--- src/rtl/dram_xfer_resp.sv ---
// Transfer responder: loads one frame from the host stream into image memory on
// rd_en, and streams the whole memory back to the host on wr_en.
module dram_xfer_resp #(
  parameter int DATA_W = 8,
  parameter int ADDR_W = 16,
  parameter int WORDS  = 65536
) (
  input  logic              clk,
  input  logic              reset,
  input  logic              rd_en,
  input  logic              wr_en,
  output logic              rd_done,
  output logic              wr_done,
  output logic              busy,
  input  logic [DATA_W-1:0] in_data,
  input  logic              in_valid,
  output logic              in_ready,
  output logic [DATA_W-1:0] out_data,
  output logic              out_valid,
  input  logic              out_ready,
  output logic [ADDR_W-1:0] mem_addr,
  output logic [DATA_W-1:0] mem_wdata,
  output logic              mem_we,
  output logic              mem_re,
  input  logic [DATA_W-1:0] mem_rdata
);

  typedef enum logic [2:0] {
    IDLE, LOAD, LOAD_FLUSH, LOAD_DONE, UNL_RD, UNL_WAIT, UNL_OUT, UNL_DONE
  } state_t;

  // Last address of a transfer; equals all ones when WORDS fills the address space.
  localparam logic [ADDR_W-1:0] LAST = ADDR_W'(WORDS - 1);
  localparam logic [ADDR_W-1:0] ONE  = ADDR_W'(1);

  state_t            state_r;
  logic [ADDR_W-1:0] cnt_r;

  assign in_ready = (state_r == LOAD);

  // Transfer FSM with all memory, stream and status outputs registered.
  always_ff @(posedge clk or negedge reset) begin
    if (!reset) begin
      state_r   <= IDLE;
      cnt_r     <= '0;
      rd_done   <= 1'b0;
      wr_done   <= 1'b0;
      busy      <= 1'b0;
      out_valid <= 1'b0;
      out_data  <= '0;
      mem_addr  <= '0;
      mem_wdata <= '0;
      mem_we    <= 1'b0;
      mem_re    <= 1'b0;
    end else begin
      mem_we <= 1'b0;
      mem_re <= 1'b0;
      case (state_r)
        IDLE: begin
          if (rd_en) begin
            state_r <= LOAD;
            cnt_r   <= '0;
            busy    <= 1'b1;
          end else if (wr_en) begin
            state_r  <= UNL_RD;
            cnt_r    <= '0;
            busy     <= 1'b1;
            mem_re   <= 1'b1;
            mem_addr <= '0;
          end else begin
            state_r <= IDLE;
          end
        end
        LOAD: begin
          if (in_valid) begin
            mem_we    <= 1'b1;
            mem_addr  <= cnt_r;
            mem_wdata <= in_data;
            // Hold the counter at the last address so it never wraps.
            if (cnt_r == LAST) begin
              state_r <= LOAD_FLUSH;
            end else begin
              cnt_r <= cnt_r + ONE;
            end
          end
        end
        LOAD_FLUSH: begin
          state_r <= LOAD_DONE;
          rd_done <= 1'b1;
        end
        LOAD_DONE: begin
          if (!rd_en) begin
            state_r <= IDLE;
            rd_done <= 1'b0;
            busy    <= 1'b0;
          end
        end
        UNL_RD: begin
          state_r <= UNL_WAIT;
        end
        UNL_WAIT: begin
          out_data  <= mem_rdata;
          out_valid <= 1'b1;
          state_r   <= UNL_OUT;
        end
        UNL_OUT: begin
          if (out_ready) begin
            out_valid <= 1'b0;
            if (cnt_r == LAST) begin
              state_r <= UNL_DONE;
              wr_done <= 1'b1;
            end else begin
              cnt_r    <= cnt_r + ONE;
              mem_re   <= 1'b1;
              mem_addr <= cnt_r + ONE;
              state_r  <= UNL_RD;
            end
          end
        end
        UNL_DONE: begin
          if (!wr_en) begin
            state_r <= IDLE;
            wr_done <= 1'b0;
            busy    <= 1'b0;
          end
        end
        default: begin
          state_r   <= IDLE;
          cnt_r     <= '0;
          rd_done   <= 1'b0;
          wr_done   <= 1'b0;
          busy      <= 1'b0;
          out_valid <= 1'b0;
        end
      endcase
    end
  end

endmodule

--- config.mk ---
export PLATFORM = asap7
export DESIGN_NAME = dram_xfer_resp
export DESIGN_NICKNAME = d
export VERILOG_FILES = /design/src/rtl/dram_xfer_resp.sv
export SDC_FILE = /design/constraint.sdc
export NUM_CORES = 1
export LEC_CHECK = 0
export ABC_AREA = 1
export BUFFER_PORTS_ARGS = -buffer_cell BUFx2_ASAP7_75t_R
export CELL_PAD_IN_SITES_DETAIL_PLACEMENT = 1
export CELL_PAD_IN_SITES_GLOBAL_PLACEMENT = 1
export CORE_UTILIZATION = 39
export CORNER = TC
export CTS_CLUSTER_SIZE = 8
export DETAILED_ROUTE_END_ITERATION = 7
export HOLD_SLACK_MARGIN = 10.0
export PLACE_DENSITY = 0.78
export SETUP_SLACK_MARGIN = 50.0
export SLEW_MARGIN = 10
export SYNTH_ARGS = -nofsm -noshare
export SYNTH_HDL_FRONTEND = slang
export SYNTH_SLANG_ARGS = --single-unit
--- constraint.sdc ---
# times in ps, capacitances in fF
create_clock -name clk -period 452 [get_ports clk]
set_clock_uncertainty 10 [all_clocks]
set_input_delay 45.2 -clock clk [delete_from_list [all_inputs] [get_ports clk]]
set_output_delay 45.2 -clock clk [all_outputs]
set_load 1 [all_outputs]
==> results of run 1 <==
## area by class of cell
type / instances / share of cell area, %
multi-input combinational: 237 / 41.5
sequential: 57 / 33.2
timing repair buffer: 93 / 10.6
inverter: 69 / 4.82
tap: 86 / 3.86
tie: 57 / 3.83
clock buffer: 13 / 2.22
## synth_stat cells, drive strengths merged
master / number / area (µm²)
INV: 69 / 3.12
OAI21: 65 / 7.58
DFFASRHQN: 57 / 21.6
NOR2: 40 / 3.85
NAND2: 28 / 2.57
AO21: 25 / 2.19
BUF: 17 / 1.66
AOI21: 16 / 1.87
NAND3: 15 / 3.06
AND3: 11 / 0.962
XOR2: 11 / 1.76
AND2: 7 / 0.612
AOI22: 6 / 0.875
NOR3: 4 / 0.642
OA21: 2 / 0.204
OA22: 2 / 0.292
AND4: 1 / 0.102
AO32: 1 / 0.117
OR2: 1 / 0.0875
OR3: 1 / 0.0875
OR4: 1 / 0.102
TIEHI: 1 / 0.0437
## where the power goes
part / total [mW] / internal, mW / switching (mW)
Sequential: 0.201 / 0.171 / 0.0307
Combinational: 0.380 / 0.134 / 0.246
Clock: 0.107 / 0.0565 / 0.0509
## layer usage
metal	vias to the layer above	GRT usage [%]	wire [µm]	part of all wire, %
M5	0	2.41	37	3.3
M6	0	0	0	0
M4	40	2.06	60	5.3
M1	1443	-	-	-
M2	2117	16.8	445	40
M7	-	0	0	0
M3	154	15.7	579	52
## what timing repair did
action,CTS,global route
hold endpoints to repair,19,8
hold buffers,18,8
gates resized for setup,0,1
setup buffers,0,0
setup endpoints to repair,0,1
## registers in the layout, indices dropped and copies added, names as in the netlist
signal,cells
mem_we,1
rd_done,1
mem_addr,16
mem_re,1
mem_wdata,8
busy,1
out_valid,1
wr_done,1
cnt_r,16
out_data,8
state_r,3
## final timing paths
path                                         from                       end  slack (ps)
max in group asynchronous                   reset      cnt_r[2]$_DFFE_PN0P_         350
min                                         rd_en    state_r[2]$_DFFE_PN0P_          18
max                        state_r[0]$_DFFE_PN0P_  mem_addr[15]$_DFFE_PN0P_          82
max reg2reg                state_r[0]$_DFFE_PN0P_  mem_addr[15]$_DFFE_PN0P_          82
min in group asynchronous                   reset     out_valid$_DFFE_PN0P_          24
min reg2reg                   wr_done$_DFFE_PN0P_       wr_done$_DFFE_PN0P_          47
## cell families after synthesis
family                 Yosys count
AND/OR/NAND/NOR                109
flip-flops                      57
buffers and inverters           86
AO/OA/AOI/OAI                  117
other                            1
XOR/XNOR                        11
## tightest hold or removal path, cell delays in order
cell     delay, ps
BUFx2           17
INVx1           16
NAND2x1         15
OAI21x1         10
==> flow_metrics.tcl, run 1 <==
set metrics [dict create \
    status "finished clean" \
    synthSimpleGateAreaFrac_pct 22.6 \
    nFillCells 927 \
    hold_depth 4 \
    fp.dieH_um 13.7 \
    pre_cts_slack_ps 79.9 \
    critPathArrivalTime_ps 402 \
    setup_ws_ps 81.5 \
    regArea_um2 21.6 \
    wirelength_um 1120 \
    grt_pass1_vias 3672 \
    worstPathRequired_ps 484 \
    multi_input_area_um2 27.0 \
    ios 61 \
    min_path_type "in -> reg" \
    grt_overflow 0 \
    fin_crit_ps 370 \
    irDropWorstVdd_mv 4.19 \
    diodes 0 \
    clock_latency_ps 61 \
    post-route-period-util_pct 82.0 \
    fin_setup_tns_ps 0 \
    grt_usage_pct 7.61 \
    cts_made_buffers 9 \
    hpwl_um 835 \
    total_power_mw 0.688 \
    cts_root_buf "BUFx4" \
    die_w_um 13.7 \
    final_cell_mix "BUFx2, OAI21x1, INVx1" \
    max-cap-violations 0 \
    antenna_left 0 \
    synthCells 381 \
    post_dp_cell_area_um2 61.7 \
    relSlewSlack_pct 16.1 \
    path_class "reg -> reg" \
    grt_pass1_wl_um 1850 \
    pwr_density_cell_nw_per_um2 10600 \
    row_count 43 \
    yosys.cell_types.count 31 \
    final_nets 546 \
    clk_pin_slew_ps 19 \
    hold_slack_ps 18.4 \
    synth_comb_area_leader "compound AO/OA/AOI/OAI gates" \
    dieArea_um2 188 \
    utilization_pct 48.0 \
    synthAdderAreaFrac_pct 0 \
    io_buffer_count 60 \
    cp_max_fo 17 \
    avgSynthCellArea_um2 0.140 \
    max_stage_delay_ps 92 \
    clk_path_buf_depth 2 \
    grt_max_degree 58 \
    max_freq_mhz 2700 \
    via_per_inst 6.13 \
    synth-compound-area-share_pct 24.6 \
    cts_tree "built" \
    crit_path_end_kind "flip-flop" \
    slew_viol_final 0 \
    drtIter0Drc 42 \
    crit_family "simple AND/OR/NAND/NOR gates" \
    path_buf_inv 2 \
    static-leakage-power_nw 44.7 \
    crit_chain "INVx3 > NAND3x2 > NOR2x1 > NOR2x1 > NAND3x2 > BUFx3 > NOR3x1 > AOI21x1" \
    seq_area_frac_synth_pct 40.5 \
    gp_congestion 0.546 \
    mostFrequentLayoutCell "BUFx2" \
    ff2ff_path_depth 8 \
    worst_pin_slew_ps 268 \
    fp.coreArea_um2 135 \
    drive_gt1_share_pct 28.1 \
    cp.depth 8 \
    ys_ff_latch 57 \
    cts.sinks 57 \
    synthXorXnorAreaFrac_pct 3.30 \
    dr.pass1.iters 3 \
    cp_slowest_cell "DFFASRHQNx1" \
    drc 0 \
    start_util_pct 39.4 \
    num_vias 3754 \
    rsz0062_at_grt "false" \
    ys_warn_count 1 \
    postLayoutCellArea_um2 65.0 \
    htree_num_levels 3 \
    dp_cells 573 \
    area_growth_pct 21.8 \
    stdcell_count 612 \
    hold_viol 0 \
    crit_path_start_kind "flip-flop" \
    wl_per_cell_um 1.83 \
    netlist_area_um2 53.4 \
    setup_viol 0 \
]
No activity file was read; power rests on OpenSTA's default activity.
==> run 2: changes to the inputs <==
PLACE_DENSITY = 0.81   (was 0.78)
clock period = 340 ps   (was 452 ps; I/O delays follow)
==> flow_metrics.tcl, run 2 (synthesized netlist as in run 1, its figures left out) <==
set metrics [dict create \
    status "finished clean" \
    row_count 43 \
    hold_viol 0 \
    clk_pin_slew_ps 21 \
    worstPathRequired_ps 373 \
    dr.pass1.iters 3 \
    cts_root_buf "BUFx4" \
    start_util_pct 39.4 \
    pwr_density_cell_nw_per_um2 15200 \
    crit_chain "NOR2x1 > NAND2x1 > INVx2 > NAND3x2 > BUFx6f > NAND2x1 > NAND2x2 > NAND2x1 > OAI21x1" \
    nFillCells 949 \
    post_dp_cell_area_um2 62.5 \
    grt_usage_pct 9.00 \
    hold_slack_ps 12.7 \
    fp.dieH_um 13.7 \
    cp_max_fo 5 \
    final_cell_mix "BUFx2, OAI21x1, INVx1" \
    crit_path_start_kind "flip-flop" \
    multi_input_area_um2 27.7 \
    slew_viol_final 0 \
    setup_viol 0 \
    hpwl_um 836 \
    grt_max_degree 25 \
    wl_m2_um 495 \
    drtIter0Drc 86 \
    drive_gt1_share_pct 38.7 \
    wirelength_um 1400 \
    max_freq_mhz 3440 \
    fin_crit_ps 291 \
    clk_path_buf_depth 2 \
    min_path_type "in -> async" \
    grt_overflow 0 \
    grt_pass1_vias 4208 \
    wl_m4_um 87 \
    rsz0062_at_grt "true" \
    diodes 0 \
    gp_congestion 0.537 \
    irDropWorstVdd_mv 5.88 \
    regArea_um2 21.6 \
    area_growth_pct 36.9 \
    via_per_inst 6.21 \
    utilization_pct 54.0 \
    relSlewSlack_pct 66.0 \
    grt_pass1_wl_um 2180 \
    fin_setup_tns_ps 0 \
    worst_pin_slew_ps 109 \
    dieArea_um2 188 \
    postLayoutCellArea_um2 73.1 \
    htree_num_levels 3 \
    static-leakage-power_nw 58.4 \
    clock_latency_ps 62 \
    cts.sinks 57 \
    crit_top_cell "NAND2x1" \
    path_class "reg -> reg" \
    max-cap-violations 0 \
    max_stage_delay_ps 63 \
    io_buffer_count 60 \
    drc 0 \
    crit_path_end_kind "flip-flop" \
    cts_tree "built" \
    wl_m3_um 769 \
    cp_slowest_cell "DFFASRHQNx1" \
    total_power_mw 1.11 \
    final_nets 619 \
    antenna_left 0 \
    critPathArrivalTime_ps 324 \
    ios 61 \
    wl_per_cell_um 2.03 \
    top_regs "cnt_r: 16 flops, mem_addr: 16 flops" \
    post-route-period-util_pct 85.6 \
    cts_made_buffers 9 \
    fp.coreArea_um2 135 \
    die_w_um 13.7 \
    mostFrequentLayoutCell "BUFx2" \
    num_vias 4272 \
]
[run 2: cell types whose count changed in the layout (fill, tap and decap cells not counted), moves of 3 or more]
cell    change
BUFx3      +46
BUFx2      +13
NOR2x1      -3
INVx3       +3
BUFx6f      +9
NOR2x2      +3
[run 2: layout make-up]
class                           count  area share [%]
Clock buffer                       13            2.33
Clock inverter                      3           0.299
Inverter                           69            4.41
Multi-Input combinational cell    237            37.9
Sequential cell                    57            29.6
Tap cell                           86            3.43
Tie cell                           57            3.41
Timing Repair Buffer              165            18.5
Timing Repair inverter              1          0.0997
[run 2: metal layers]
metal  track usage (%)  vias up  part of all wire (%)
M1                   -     1589                     -
M2                18.7     2412                    35
M3                20.2      221                    55
M4                1.87       48                   6.2
M5                2.65        2                   3.0
M6                   0        0                     0
M7                   0        -                     0
[run 2: final timing paths]
kind,startpoint,to,slack (ps),depth (start not counted)
max in group asynchronous,reset,mem_addr[2]$_DFFE_PN0P_,212,5
max,cnt_r[8]$_DFFE_PN0P_,state_r[1]$_DFFE_PN0P_,49,9
min reg2reg,wr_done$_DFFE_PN0P_,wr_done$_DFFE_PN0P_,46,1
max reg2reg,cnt_r[8]$_DFFE_PN0P_,state_r[1]$_DFFE_PN0P_,49,9
min,reset,out_data[3]$_DFFE_PN0P_,13,4
min in group clk,in_data[6],mem_wdata[6]$_DFFE_PN0P_,13,4
[run 2: power breakdown]
group | switching [mW] | leakage, nW | total [mW] | internal, mW
clock | 0.0787 | 2.46 | 0.176 | 0.0973
sequential | 0.0286 | 8.83 | 0.255 | 0.226
combinational | 0.405 | 47.1 | 0.684 | 0.278
total | 0.513 | 58.4 | 1.11 | 0.602
[run 2: what timing repair did]
action	in CTS	in global routing
endpoints found under the setup margin	36	36
cloned	1	0
hold buffers	41	0
hold endpoints to repair	56	0
pin swaps	13	16
gates resized for setup	23	7
setup buffers	29	20
[run 2: critical path, delay by kind of cell (launching register included)]
kind / cells / cell delay (ps)
compound gates: 1 / 11
buf+inv: 2 / 47
flops: 1 / 63
simple gates: 6 / 138
[run 2: metrics by stage]
step	cells	setup WS (ps)
floorplan	437	1.60
global placement	581	8.57
detailed placement	581	1.57
CTS	668	50.1
global route	688	41.1
finish	688	49.0
